===== config.mk =====
export PLATFORM = ihp-sg13g2
export DESIGN_NAME = pc_trace_tx
export DESIGN_NICKNAME = d
export VERILOG_FILES = /design/src/rtl/riscv_debug_pkg.sv /design/src/rtl/trace_fifo.sv /design/src/rtl/pc_trace_tx.sv
export SDC_FILE = /design/constraint.sdc
export NUM_CORES = 1
export LEC_CHECK = 0
export ABC_CLOCK_PERIOD_IN_PS = 2100
export BUFFER_PORTS_ARGS = -buffer_cell sg13g2_buf_2
export CAP_MARGIN = 20
export CORE_ASPECT_RATIO = 0.75
export CORE_MARGIN = 24
export CORE_UTILIZATION = 55
export DETAILED_ROUTE_END_ITERATION = 10
export PLACE_DENSITY_LB_ADDON = 0.3
export RECOVER_POWER = 50
export SLEW_MARGIN = 20
export SYNTH_ARGS = -nofsm -noshare
export SYNTH_HDL_FRONTEND = slang
export SYNTH_SLANG_ARGS = --single-unit

===== constraint.sdc =====
create_clock -name clk -period 2.1 [get_ports clk]
set_input_delay 0.21 -clock clk [delete_from_list [all_inputs] [get_ports clk]]
set_output_delay 0.21 -clock clk [all_outputs]
set_load 0.05 [all_outputs]

===== src/rtl/riscv_debug_pkg.sv =====
// Shared definitions for the RISC-V debug trace path.
//
// Contents:
//   TRACE_SYNC_BYTE   - first byte of every trace frame
//   TRACE_FRAME_BYTES - number of bytes per frame (sync + 4 pc + 4 next_pc)
//   tx_state_e        - UART transmitter state encoding
//   trace_frame_byte  - selects the byte to transmit for a given byte index
package riscv_debug_pkg;

  localparam logic [7:0] TRACE_SYNC_BYTE   = 8'hA5;
  localparam int         TRACE_FRAME_BYTES = 9;

  typedef enum logic [1:0] {
    IDLE  = 2'd0,
    START = 2'd1,
    DATA  = 2'd2,
    STOP  = 2'd3
  } tx_state_e;

  // Byte 0 is the sync byte; byte k (1..8) is frame[71-8k -: 8], i.e. the
  // 64-bit {pc, next_pc} word sent most-significant byte first.
  function automatic logic [7:0] trace_frame_byte(input logic [63:0] frame,
                                                  input logic [3:0]  idx);
    logic [7:0]  b;
    logic [5:0]  shamt;
    logic [63:0] shifted;
    b       = TRACE_SYNC_BYTE;
    shamt   = {3'(4'd8 - idx), 3'b000};
    shifted = frame >> shamt;
    if ((idx != 4'd0) && (idx <= 4'd8)) begin
      b = shifted[7:0];
    end
    return b;
  endfunction

endpackage


===== src/rtl/trace_fifo.sv =====
// Synchronous FIFO for trace entries.
//
// Ports:
//   clk, reset  - clock and asynchronous active-high reset
//   push, din   - write request and data
//   pop, dout   - read request and head-of-queue data (valid when !empty)
//   full, empty - occupancy flags
//   count       - current occupancy, 0..DEPTH
//
// A push while full is still accepted when a pop happens on the same edge,
// because the pop frees the slot the push lands in.
module trace_fifo #(
  parameter int WIDTH = 64,
  parameter int DEPTH = 8
) (
  input  logic                     clk,
  input  logic                     reset,
  input  logic                     push,
  input  logic [WIDTH-1:0]         din,
  input  logic                     pop,
  output logic [WIDTH-1:0]         dout,
  output logic                     full,
  output logic                     empty,
  output logic [$clog2(DEPTH):0]   count
);

  localparam int AW = $clog2(DEPTH);
  localparam logic [AW:0] FULL_CNT = (AW+1)'(DEPTH);

  logic [WIDTH-1:0] mem_q [DEPTH];
  logic [AW-1:0]    wr_ptr_q, wr_ptr_d;
  logic [AW-1:0]    rd_ptr_q, rd_ptr_d;
  logic [AW:0]      count_q, count_d;
  logic             do_push;
  logic             do_pop;

  assign empty   = (count_q == '0);
  assign full    = (count_q == FULL_CNT);
  assign count   = count_q;
  assign dout    = mem_q[rd_ptr_q];

  assign do_pop  = pop && !empty;
  assign do_push = push && (!full || do_pop);

  always_comb begin
    wr_ptr_d = wr_ptr_q;
    rd_ptr_d = rd_ptr_q;
    count_d  = count_q;
    if (do_push) begin
      wr_ptr_d = wr_ptr_q + 1'b1;
    end
    if (do_pop) begin
      rd_ptr_d = rd_ptr_q + 1'b1;
    end
    case ({do_push, do_pop})
      2'b10:   count_d = count_q + 1'b1;
      2'b01:   count_d = count_q - 1'b1;
      default: count_d = count_q;
    endcase
  end

  always_ff @(posedge clk or posedge reset) begin
    if (reset) begin
      wr_ptr_q <= '0;
      rd_ptr_q <= '0;
      count_q  <= '0;
    end else begin
      wr_ptr_q <= wr_ptr_d;
      rd_ptr_q <= rd_ptr_d;
      count_q  <= count_d;
    end
  end

  // Storage needs no reset: entries are only read when count says valid.
  always_ff @(posedge clk) begin
    if (do_push) begin
      mem_q[wr_ptr_q] <= din;
    end
  end

endmodule


===== src/rtl/pc_trace_tx.sv =====
// PC trace transmitter: captures control-flow events from the core's
// PC-update path and sends them as 9-byte frames on an 8N1 UART line.
//
// Ports:
//   clk, reset    - clock and asynchronous active-high reset
//   commit_valid  - an instruction retires this cycle
//   pc, next_pc   - PC of the retiring instruction and its selected next PC
//   jump_taken    - next_pc is not pc+4
//   clear_ovf     - pulse that clears the sticky overflow flag
//   tx            - UART line, idle high, LSB first
//   busy          - a frame is being shifted out
//   overflow      - at least one event was dropped since the last clear
//   fifo_count    - current trace FIFO occupancy
//
// state | meaning
// ------+---------------------------------------------------------------
// IDLE  | line high; pops the FIFO head into the frame register if any
// START | start bit (low) of byte byte_idx
// DATA  | data bit bit_idx of byte byte_idx
// STOP  | stop bit (high); next byte or back to IDLE after byte 8
module pc_trace_tx
  import riscv_debug_pkg::*;
#(
  parameter int CLKS_PER_BIT = 16,
  parameter int DEPTH        = 8,
  parameter int TRACE_ALL    = 0
) (
  input  logic                     clk,
  input  logic                     reset,
  input  logic                     commit_valid,
  input  logic [31:0]              pc,
  input  logic [31:0]              next_pc,
  input  logic                     jump_taken,
  input  logic                     clear_ovf,
  output logic                     tx,
  output logic                     busy,
  output logic                     overflow,
  output logic [$clog2(DEPTH):0]   fifo_count
);

  localparam int BW = $clog2(CLKS_PER_BIT);
  localparam logic [BW-1:0] BAUD_LAST = BW'(CLKS_PER_BIT - 1);
  localparam logic [3:0]    BYTE_LAST = 4'(TRACE_FRAME_BYTES - 1);

  tx_state_e     state_q, state_d;
  logic [BW-1:0] baud_q, baud_d;
  logic [2:0]    bit_q, bit_d;
  logic [3:0]    byte_q, byte_d;
  logic [63:0]   frame_q, frame_d;
  logic          tx_q, tx_d;
  logic          ovf_q, ovf_d;

  logic          capture;
  logic          pop;
  logic          fifo_full;
  logic          fifo_empty;
  logic [63:0]   fifo_dout;
  logic          bit_end;
  logic [7:0]    next_byte;

  assign capture = commit_valid && (jump_taken || (TRACE_ALL != 0));
  assign pop     = (state_q == IDLE) && !fifo_empty;
  assign bit_end = (baud_q == BAUD_LAST);

  trace_fifo #(
    .WIDTH (64),
    .DEPTH (DEPTH)
  ) u_fifo (
    .clk   (clk),
    .reset (reset),
    .push  (capture),
    .din   ({pc, next_pc}),
    .pop   (pop),
    .dout  (fifo_dout),
    .full  (fifo_full),
    .empty (fifo_empty),
    .count (fifo_count)
  );

  // Set has priority over clear so a drop is never lost.
  always_comb begin
    ovf_d = ovf_q;
    if (clear_ovf) begin
      ovf_d = 1'b0;
    end
    if (capture && fifo_full && !pop) begin
      ovf_d = 1'b1;
    end
  end

  always_comb begin
    state_d = state_q;
    baud_d  = baud_q;
    bit_d   = bit_q;
    byte_d  = byte_q;
    frame_d = frame_q;

    case (state_q)
      IDLE: begin
        baud_d = '0;
        if (!fifo_empty) begin
          frame_d = fifo_dout;
          byte_d  = '0;
          bit_d   = '0;
          state_d = START;
        end
      end
      START: begin
        if (bit_end) begin
          baud_d  = '0;
          bit_d   = '0;
          state_d = DATA;
        end else begin
          baud_d = baud_q + 1'b1;
        end
      end
      DATA: begin
        if (bit_end) begin
          baud_d = '0;
          if (bit_q == 3'd7) begin
            state_d = STOP;
          end else begin
            bit_d = bit_q + 1'b1;
          end
        end else begin
          baud_d = baud_q + 1'b1;
        end
      end
      STOP: begin
        if (bit_end) begin
          baud_d = '0;
          if (byte_q < BYTE_LAST) begin
            byte_d  = byte_q + 1'b1;
            state_d = START;
          end else begin
            byte_d  = '0;
            state_d = IDLE;
          end
        end else begin
          baud_d = baud_q + 1'b1;
        end
      end
      default: begin
        state_d = IDLE;
        baud_d  = '0;
        bit_d   = '0;
        byte_d  = '0;
      end
    endcase
  end

  // The line level is derived from the next state and registered, so tx
  // changes on the same edge as the state and never glitches.
  always_comb begin
    next_byte = trace_frame_byte(frame_d, byte_d);
    tx_d      = 1'b1;
    case (state_d)
      START:   tx_d = 1'b0;
      DATA:    tx_d = next_byte[bit_d];
      default: tx_d = 1'b1;
    endcase
  end

  always_ff @(posedge clk or posedge reset) begin
    if (reset) begin
      state_q <= IDLE;
      baud_q  <= '0;
      bit_q   <= '0;
      byte_q  <= '0;
      frame_q <= '0;
      tx_q    <= 1'b1;
      ovf_q   <= 1'b0;
    end else begin
      state_q <= state_d;
      baud_q  <= baud_d;
      bit_q   <= bit_d;
      byte_q  <= byte_d;
      frame_q <= frame_d;
      tx_q    <= tx_d;
      ovf_q   <= ovf_d;
    end
  end

  assign tx       = tx_q;
  assign busy     = (state_q != IDLE);
  assign overflow = ovf_q;

endmodule


==> results.cfg, run 1 <==
[floorplanning]
taps = 0
dieWidth_um = 397
die_h_um = 310
coreArea_mm2 = 0.0897
io_pins = 76
rows = 68
initial_core_util_pct = 56.0
dieArea_mm2 = 0.123

[power_and_ir_drop]
max-vdd-ir-drop_mv = 18.0
p_leak_nw = 2340
finalPower_mw = 39.5
pwr_density_cell_mw_per_mm2 = 659

[cells_and_area]
fin_cells = 2667
drive_gt1_share_pct = 11.9
antenna-diode-count = 0
nNetsFinal = 2732
final_util_pct = 66.8
stdcell_area_mm2 = 0.0599
areaGrowthSynthToFinish_pct = 19.3

[sta]
finalClockSkew_ns = 0.00762
slew_viol_final = 0
drv_fanout = 1
layout_setup_ws_ns = 0.0501
fin_crit_ns = 2.05
rsz0062_at_grt = true
tightest_slew_ns = 0.405
setup_viol = 0
hold_slack_ns = 0.0679
finalSetupTns_ns = 0
min_period_over_period_pct = 97.6
fmax_mhz = 488
slew_headroom_pct = 83.9
hold_viol = 0

[placed_design]
placed_area_mm2 = 0.0553
port_buffers = 75
place_ws_ns = -0.0521
gp_congestion = 0.485
place_hpwl_um = 67800
dpl.cell_count = 2553

[global_routing]
track_usage_pct = 9.48
grt.overflow.total = 0
grt_antenna_before_repair = 0
grt_first_pass_wirelength_um = 139000
grt_max_degree = 17
first_global_vias = 18403

[synth]
netlist_area_mm2 = 0.0502
yosysUniqueCellTypes = 40
netlist_instances = 1913
ys_warn_count = 1
syn_avg_cell_area_um2 = 26.3
synth_top_area_cell = dfrbpq_1
synth_most_common_cell = dfrbpq_1
ys_seq_elements = 601
ys_top_cells_by_count = dfrbpq_1, mux2_1, mux4_1
synth.top_cell.area_share_pct = 58.6
ys_top_cells_by_area = dfrbpq_1, mux2_1, mux4_1, buf_2, buf_1
synth-seq-area-share_pct = 58.6
ys.flop_type = dfrbpq_1

[job]
max_cap_viol_count = 0

[min_path]
worstHoldPathType = primary input to flip-flop
min_path_cells = 3

[cts]
cts_max_path_buffers = 3
h-tree-depth = 4
clk_latency_ns = 0.33
cts.sinks = 601
cts_tree = built
clkTransAtPathRegs_ns = 0.03
cts_buffers = 93
clockRootBuffer = buf_16

[detailed_routing]
highest_layer = Metal5
ant_nets = 0
wl_metal4_um = 1290
drc = 0
wirelength_um = 90900
vias_per_cell = 6.18
routedWlPerCell_um = 34.1
wl_metal3_um = 43800
via_count = 16481
wl_metal2_um = 45800
firstDrtPassIters = 5
initialDrtViolationCount = 746

[run_status]
violations = max-fanout violations
outcome = finished with violations

[worst_setup_path]
endpoint_kind = flip-flop
arrival_ns = 2.26
startpoint_type = flip-flop
crit_type = flip-flop to flip-flop
cp.required_ns = 2.31
path_max_fanout = 6
ff2ff_path_depth = 14
## layer usage
layer | track usage, % | vias up
Metal5 | 0 | -
Metal4 | 0.0675 | 2
Metal3 | 16.9 | 208
Metal2 | 21.3 | 7744
Metal1 | - | 8527
## kinds of logic (layout without fill, tap and decap cells)
kind of cell / count (synthesis) / in the layout / synth area share (%)
XOR/XNOR: 16 / 16 / 0.462
flip-flops: 601 / 601 / 58.6
AO/OA/AOI/OAI: 146 / 146 / 2.87
multiplexers: 677 / 677 / 29.6
buffers and inverters: 246 / 489 / 4.42
other: 1 / 512 / 0.0144
AND/OR/NAND/NOR: 226 / 226 / 4.01
## state kept, by name (all words and copies together), names as in the netlist, 3 cells and up
name	count
u_fifo.rd_ptr_q	3
bit_q	3
u_fifo.mem_q	512
u_fifo.wr_ptr_q	3
u_fifo.count	4
frame_q	64
baud_q	4
byte_q	4
## cell usage in the layout (no fill, tap or decap), types with 5 or more instances in the layout
| cell type | n |
|---|---|
| a21oi_1 | 53 |
| a221oi_1 | 7 |
| a22oi_1 | 33 |
| and2_1 | 5 |
| and3_1 | 5 |
| buf_1 | 166 |
| buf_16 | 98 |
| buf_2 | 140 |
| buf_4 | 27 |
| buf_8 | 27 |
| dfrbpq_1 | 598 |
| inv_1 | 29 |
| mux2_1 | 547 |
| mux4_1 | 130 |
| nand2_1 | 67 |
| nand2b_1 | 14 |
| nand3_1 | 26 |
| nand4_1 | 6 |
| nor2_1 | 26 |
| nor2_2 | 6 |
| nor2b_1 | 31 |
| nor3_1 | 7 |
| o21ai_1 | 45 |
| or4_1 | 5 |
| tiehi | 512 |
| xnor2_1 | 11 |
| xor2_1 | 5 |
## worst paths after layout
kind,start,to,slack [ns]
worst max-delay path,u_fifo.count[2],tx,0.05
worst min-delay path,clear_ovf,overflow,0.07
worst max register to register,u_fifo.count[2],tx,0.05
worst min register to register,frame_q[59],frame_q[59],0.30
max in group asynchronous,reset,frame_q[13],1.18
min in group asynchronous,reset,overflow,0.28
## power by group
part | switching (mW) | internal (mW) | total [mW]
logic | 1.93 | 3.77 | 5.70
clock network | 3.44 | 6.77 | 10.2
registers | 1.66 | 21.9 | 23.6
## critical path, cell delays in order, from the launching register on
cell      delay [ns]
dfrbpq_1        0.20
or4_1           0.16
buf_2           0.12
nand2_2         0.08
a221oi_1        0.18
buf_2           0.15
buf_2           0.12
nor2_1          0.05
buf_1           0.09
a22oi_1         0.13
a21oi_2         0.11
o21ai_1         0.13
nand4_1         0.15
a221oi_1        0.17
nand2b_1        0.10
## layout make-up
class	count	area, um^2
Sequential cell	601	29400
Clock buffer	98	4450
Inverter	30	181
Clock inverter	1	5.44
Multi-Input combinational cell	1065	18600
Timing Repair Buffer	360	3500
Fill cell	3778	29800
Tie cell	512	3720
## repair_timing
action	4_1_cts	5_1_grt
pin swaps	0	15
setup buffers	0	16
hold buffers	0	0
resized for setup	2	25
endpoints found under the setup margin	25	324
(Power assumes the default switching activity.)
==> run 2: changes to the inputs <==
--- a/config.mk
+++ b/config.mk
@@ -9,8 +9,9 @@
 export BUFFER_PORTS_ARGS = -buffer_cell sg13g2_buf_2
 export CAP_MARGIN = 20
 export CORE_ASPECT_RATIO = 0.75
-export CORE_MARGIN = 24
+export CORE_MARGIN = 30
 export CORE_UTILIZATION = 55
+export CTS_BUF_LIST = sg13g2_buf_16
 export DETAILED_ROUTE_END_ITERATION = 10
 export PLACE_DENSITY_LB_ADDON = 0.3
 export RECOVER_POWER = 50
==> run 2 against run 1 <==
Effect of this change: the run ends with max-fanout violations, negative setup slack unresolved; wire length increased by 1.1%; clock skew is 0.010 ns higher; non-clock buffer count fell by 31; flip-flop and latch count did not move; worst hold slack gained 0.010 ns; register-to-register slack got worse by 0.06 ns; critical path depth is 2 lower; core utilization is 1.2 points lower; critical path type unchanged.
==> results.cfg, run 2 (synthesis gave the netlist of run 1 again) <==
[run_status]
outcome = finished with violations
violations = max-fanout violations, negative setup slack

[sta]
drv_fanout = 2
tightest_slew_ns = 0.438
finalSetupTns_ns = -0.00640
hold_viol = 0
fmax_mhz = 475
finalClockSkew_ns = 0.0181
rsz0062_at_grt = true
fin_crit_ns = 2.11
min_period_over_period_pct = 100
slew_viol_final = 0
layout_setup_ws_ns = -0.00640
slew_headroom_pct = 82.5
setup_viol = 1

[detailed_routing]
wl_metal2_um = 46000
via_count = 16382
drc = 0
initialDrtViolationCount = 725
routedWlPerCell_um = 34.9
ant_nets = 0
wirelength_um = 91900
vias_per_cell = 6.21
wl_metal3_um = 44700
firstDrtPassIters = 5
wl_metal4_um = 1250

[placed_design]
place_ws_ns = -0.110
dpl.cell_count = 2535
placed_area_mm2 = 0.0552
place_hpwl_um = 69000
port_buffers = 75
gp_congestion = 0.486

[worst_setup_path]
path_max_fanout = 8
cp.required_ns = 2.31
endpoint_kind = flip-flop
arrival_ns = 2.31
startpoint_type = flip-flop
crit_type = flip-flop to flip-flop

[global_routing]
grt.overflow.total = 0
grt_busiest_layer = Metal2
first_global_vias = 18187
grt_max_degree = 17
use_metal3_pct = 16.2
grt_antenna_before_repair = 0
use_metal4_pct = 0.0735
grt_use_metal2_pct = 20.1
grt_first_pass_wirelength_um = 139000
track_usage_pct = 9.02

[floorplanning]
die_h_um = 322
coreArea_mm2 = 0.0909
rows = 69
taps = 0
dieArea_mm2 = 0.132
dieWidth_um = 409
io_pins = 76
initial_core_util_pct = 55.3

[cts]
cts_buffers = 93
cts_tree = built
clockRootBuffer = buf_16
cts.sinks = 601
clkTransAtPathRegs_ns = 0.02
clk_latency_ns = 0.34
h-tree-depth = 4
cts_max_path_buffers = 3

[cells_and_area]
seq_area_mm2 = 0.0294
reg.largest.list = u_fifo.mem_q (512), frame_q (64)
layout_common_cells = dfrbpq_1, mux2_1, tiehi
stdcell_area_mm2 = 0.0597
regMostFlops = u_fifo.mem_q
areaGrowthSynthToFinish_pct = 18.8
fillers = 3896
nNetsFinal = 2701
drive_gt1_share_pct = 10.8
multi_input_area_mm2 = 0.0186
fin_cells = 2637
largest_reg_flops = 512
layout_commonest_cell = dfrbpq_1
final_util_pct = 65.6

[power_and_ir_drop]
max-vdd-ir-drop_mv = 20.3
p_leak_nw = 2420
pwr_density_cell_mw_per_mm2 = 662

[min_path]
worstHoldPathType = primary input to flip-flop

[job]
max_cap_viol_count = 0
run 2: changes by cell type in the layout (fill, tap and decap cells not counted), sizes merged:
| cell | before | now |
|---|---|---|
| antennanp | 0 | 1 |
| buf | 458 | 427 |
run 2: layout make-up:
| cell class | count | share of cell area [%] |
|---|---|---|
| antenna | 1 | 0.00912 |
| clock buffer | 98 | 7.45 |
| clock inverter | 1 | 0.00912 |
| inverter | 30 | 0.295 |
| multi-input combinational | 1065 | 31.2 |
| sequential | 601 | 49.3 |
| tie | 512 | 6.23 |
| timing repair buffer | 329 | 5.51 |
run 2: power by group:
part	total, mW	internal [mW]	switching (mW)
registers	23.7	21.9	1.71
clock network	10.2	6.77	3.41
logic	5.68	3.75	1.93
total	39.5	32.5	7.05
run 2: path summary, 6_finish.rpt:
path	endpoint	from	cells after the start	slack, ns
worst max-delay path	tx	state_q[0]	12	-0.006
worst min-delay path	overflow	clear_ovf	3	0.08
worst max register to register	tx	state_q[0]	12	-0.006
worst min register to register	frame_q[57]	frame_q[57]	2	0.30
max in group asynchronous	frame_q[39]	reset	5	1.13
min in group asynchronous	overflow	reset	2	0.28
run 2: repair_timing:
| action | CTS | global route |
|---|---|---|
| endpoints found under the setup margin | 1 | 136 |
| setup buffers | 0 | 2 |
| hold buffers | 0 | 0 |
| pin swaps | 0 | 1 |
| gates cloned | 0 | 0 |
| gates resized for setup | 2 | 4 |
run 2: routing by layer:
metal	vias up	part of all wire, %
Metal4	2	1.4
Metal2	7675	50
Metal1	8470	-
Metal3	235	49
Metal5	-	0.014
run 2: critical path: stages (launching register included):
cell and delay, ns:
dfrbpq_1 0.21, nor2_2 0.14, inv_1 0.17, nor3_1 0.21
buf_1 0.22, buf_2 0.20, a22oi_1 0.13, o21ai_1 0.12
a22oi_1 0.12, nand2_1 0.08, mux4_1 0.19, a221oi_1 0.07
nand2b_1 0.11
run 2: through the flow:
step	hold WS, ns	power [mW]
2_1_floorplan	0.269	27.7
3_3_place_gp	0.289	29.0
3_5_place_dp	0.292	29.4
4_1_cts	0.00910	39.6
5_1_grt	0.0175	40.7
6_report	0.0780	39.5
==> run 3: changes to the inputs <==
--- a/config.mk
+++ b/config.mk
@@ -8,7 +8,6 @@
 export ABC_CLOCK_PERIOD_IN_PS = 2100
 export BUFFER_PORTS_ARGS = -buffer_cell sg13g2_buf_2
 export CAP_MARGIN = 20
-export CORE_ASPECT_RATIO = 0.75
 export CORE_MARGIN = 30
 export CORE_UTILIZATION = 55
 export CTS_BUF_LIST = sg13g2_buf_16
==> run 3 against run 2 <==
Effect of this change: the flow finishes with violations (max-fanout violations); maximum frequency grew 1.6%; sequential share of layout area shrank 0.31 points; first-iteration DRC count grew 7.6%; clock power is essentially flat; core utilization is 0.96 points higher; non-clock buffer count grew 16; sequential power barely moved; combinational power up 0.7%; final cell count is 0.57% higher; critical endpoint unchanged; largest cell class unchanged; largest power group unchanged; highest routed layer unchanged.
==> results.cfg, run 3 (synthesis gave the netlist of run 1 again) <==
[cells_and_area]
largest_reg_flops = 512
drive_gt1_share_pct = 12.2
regMostFlops = u_fifo.mem_q
antenna-diode-count = 0
stdcell_area_mm2 = 0.0601
layout_commonest_cell = dfrbpq_1
areaGrowthSynthToFinish_pct = 19.5
reg.largest.list = u_fifo.mem_q (512), frame_q (64)
layout_common_cells = dfrbpq_1, mux2_1, tiehi
nNetsFinal = 2717

[cts]
clockRootBuffer = buf_16
h-tree-depth = 4
clk_latency_ns = 0.35
cts_max_path_buffers = 3
cts.sinks = 601
cts_buffers = 93
cts_tree = built
clkTransAtPathRegs_ns = 0.02

[power_and_ir_drop]
pwr_density_cell_mw_per_mm2 = 658
p_leak_nw = 2380
finalPower_mw = 39.5
max-vdd-ir-drop_mv = 8.77

[worst_setup_path]
endpoint_kind = flip-flop
arrival_ns = 2.28
crit_type = flip-flop to flip-flop
path_max_fanout = 6
cp.required_ns = 2.31
startpoint_type = flip-flop
reg2reg_slack_ns = 0.03

[global_routing]
grt_antenna_before_repair = 0
grt_first_pass_wirelength_um = 137000
first_global_vias = 18089
track_usage_pct = 8.95
grt.overflow.total = 0
grt_max_degree = 17

[sta]
setup_viol = 0
fmax_mhz = 482
rsz0062_at_grt = true
fin_crit_ns = 2.07
hold_viol = 0
finalClockSkew_ns = 0.0278
layout_setup_ws_ns = 0.0271
slew_viol_final = 0
tightest_slew_ns = 0.445
min_period_over_period_pct = 98.7
drv_fanout = 1
slew_headroom_pct = 82.2

[min_path]
worstHoldPathType = primary input to flip-flop

[floorplanning]
initial_core_util_pct = 55.7
die_h_um = 362
io_pins = 76
coreArea_mm2 = 0.0902
dieArea_mm2 = 0.131
taps = 0
dieWidth_um = 362
rows = 79

[placed_design]
port_buffers = 75
place_hpwl_um = 67700
placed_area_mm2 = 0.0553
gp_congestion = 0.523
place_ws_ns = -0.0235

[run_status]
outcome = finished with violations
violations = max-fanout violations

[detailed_routing]
via_count = 16425
wirelength_um = 90900
initialDrtViolationCount = 780
firstDrtPassIters = 5
vias_per_cell = 6.19
drc = 0
ant_nets = 0
routedWlPerCell_um = 34.3

[job]
max_cap_viol_count = 0
run 3: cell types whose count changed in the layout (fill, tap and decap cells not counted), sizes merged:
cell | before | now
dlygate4sd3 | 0 | 6
buf | 427 | 437
antennanp | 1 | 0
run 3: stage by stage:
step           hold slack (ns)  setup TNS (ns)  std cells  utilization [%]
6_report                 0.112               0       2652             66.6
5_1_grt               0.000465          -0.180       2652             66.6
4_1_cts                 0.0565               0       2634             66.3
3_5_place_dp             0.304         -0.0235       2532             61.4
3_3_place_gp             0.299               0       2532             61.4
2_1_floorplan            0.269               0       2424                -
run 3: power by group:
part	switching, mW	total, mW	internal, mW
registers	1.67	23.6	21.9
clock network	3.42	10.2	6.77
logic	1.89	5.72	3.82
run 3: area by class of cell:
class | instances | area (um^2)
Clock buffer | 98 | 4450
Clock inverter | 1 | 5.44
Fill cell | 3769 | 30100
Inverter | 30 | 181
Multi-Input combinational cell | 1065 | 18600
Sequential cell | 601 | 29400
Tie cell | 512 | 3720
Timing Repair Buffer | 345 | 3660
run 3: final timing paths:
path,from,end,depth (start not counted)
worst max-delay path,baud_q[2],tx,14
worst min-delay path,pc[29],u_fifo.mem_q[1][61],2
worst min register to register,frame_q[52],frame_q[52],2
max in group asynchronous,reset,frame_q[39],4
worst max register to register,baud_q[2],tx,14
min in group asynchronous,reset,baud_q[1],3
run 3: metal layers:
| metal | up-vias | wire length (um) | part of all wire [%] | GRT usage [%] |
|---|---|---|---|---|
| Metal2 | 7629 | 47300 | 52 | 21.4 |
| Metal1 | 8499 | - | - | - |
| Metal4 | 5 | 2230 | 2.5 | 0.223 |
| Metal5 | - | 64 | 0.070 | 0 |
| Metal3 | 292 | 41200 | 45 | 14.8 |
run 3: worst max-delay path, stage by stage (launching register included):
cell and delay, ns:
dfrbpq_1 0.22, nand4_1 0.19, buf_2 0.14, nor4_2 0.12, a221oi_1 0.08, buf_2 0.12, buf_2 0.09, nor2b_1 0.10
buf_1 0.17, a22oi_1 0.11, and2_1 0.12, a221oi_1 0.19, o21ai_1 0.12, a22oi_1 0.10, nand2b_1 0.07
run 3: what timing repair did:
action                                  4_1_cts  5_1_grt
hold endpoints to repair                      1       10
hold buffers                                  1        5
setup buffers                                 2       13
endpoints found under the setup margin        1       54
pin swaps                                     1       15
gates resized for setup                       1       29
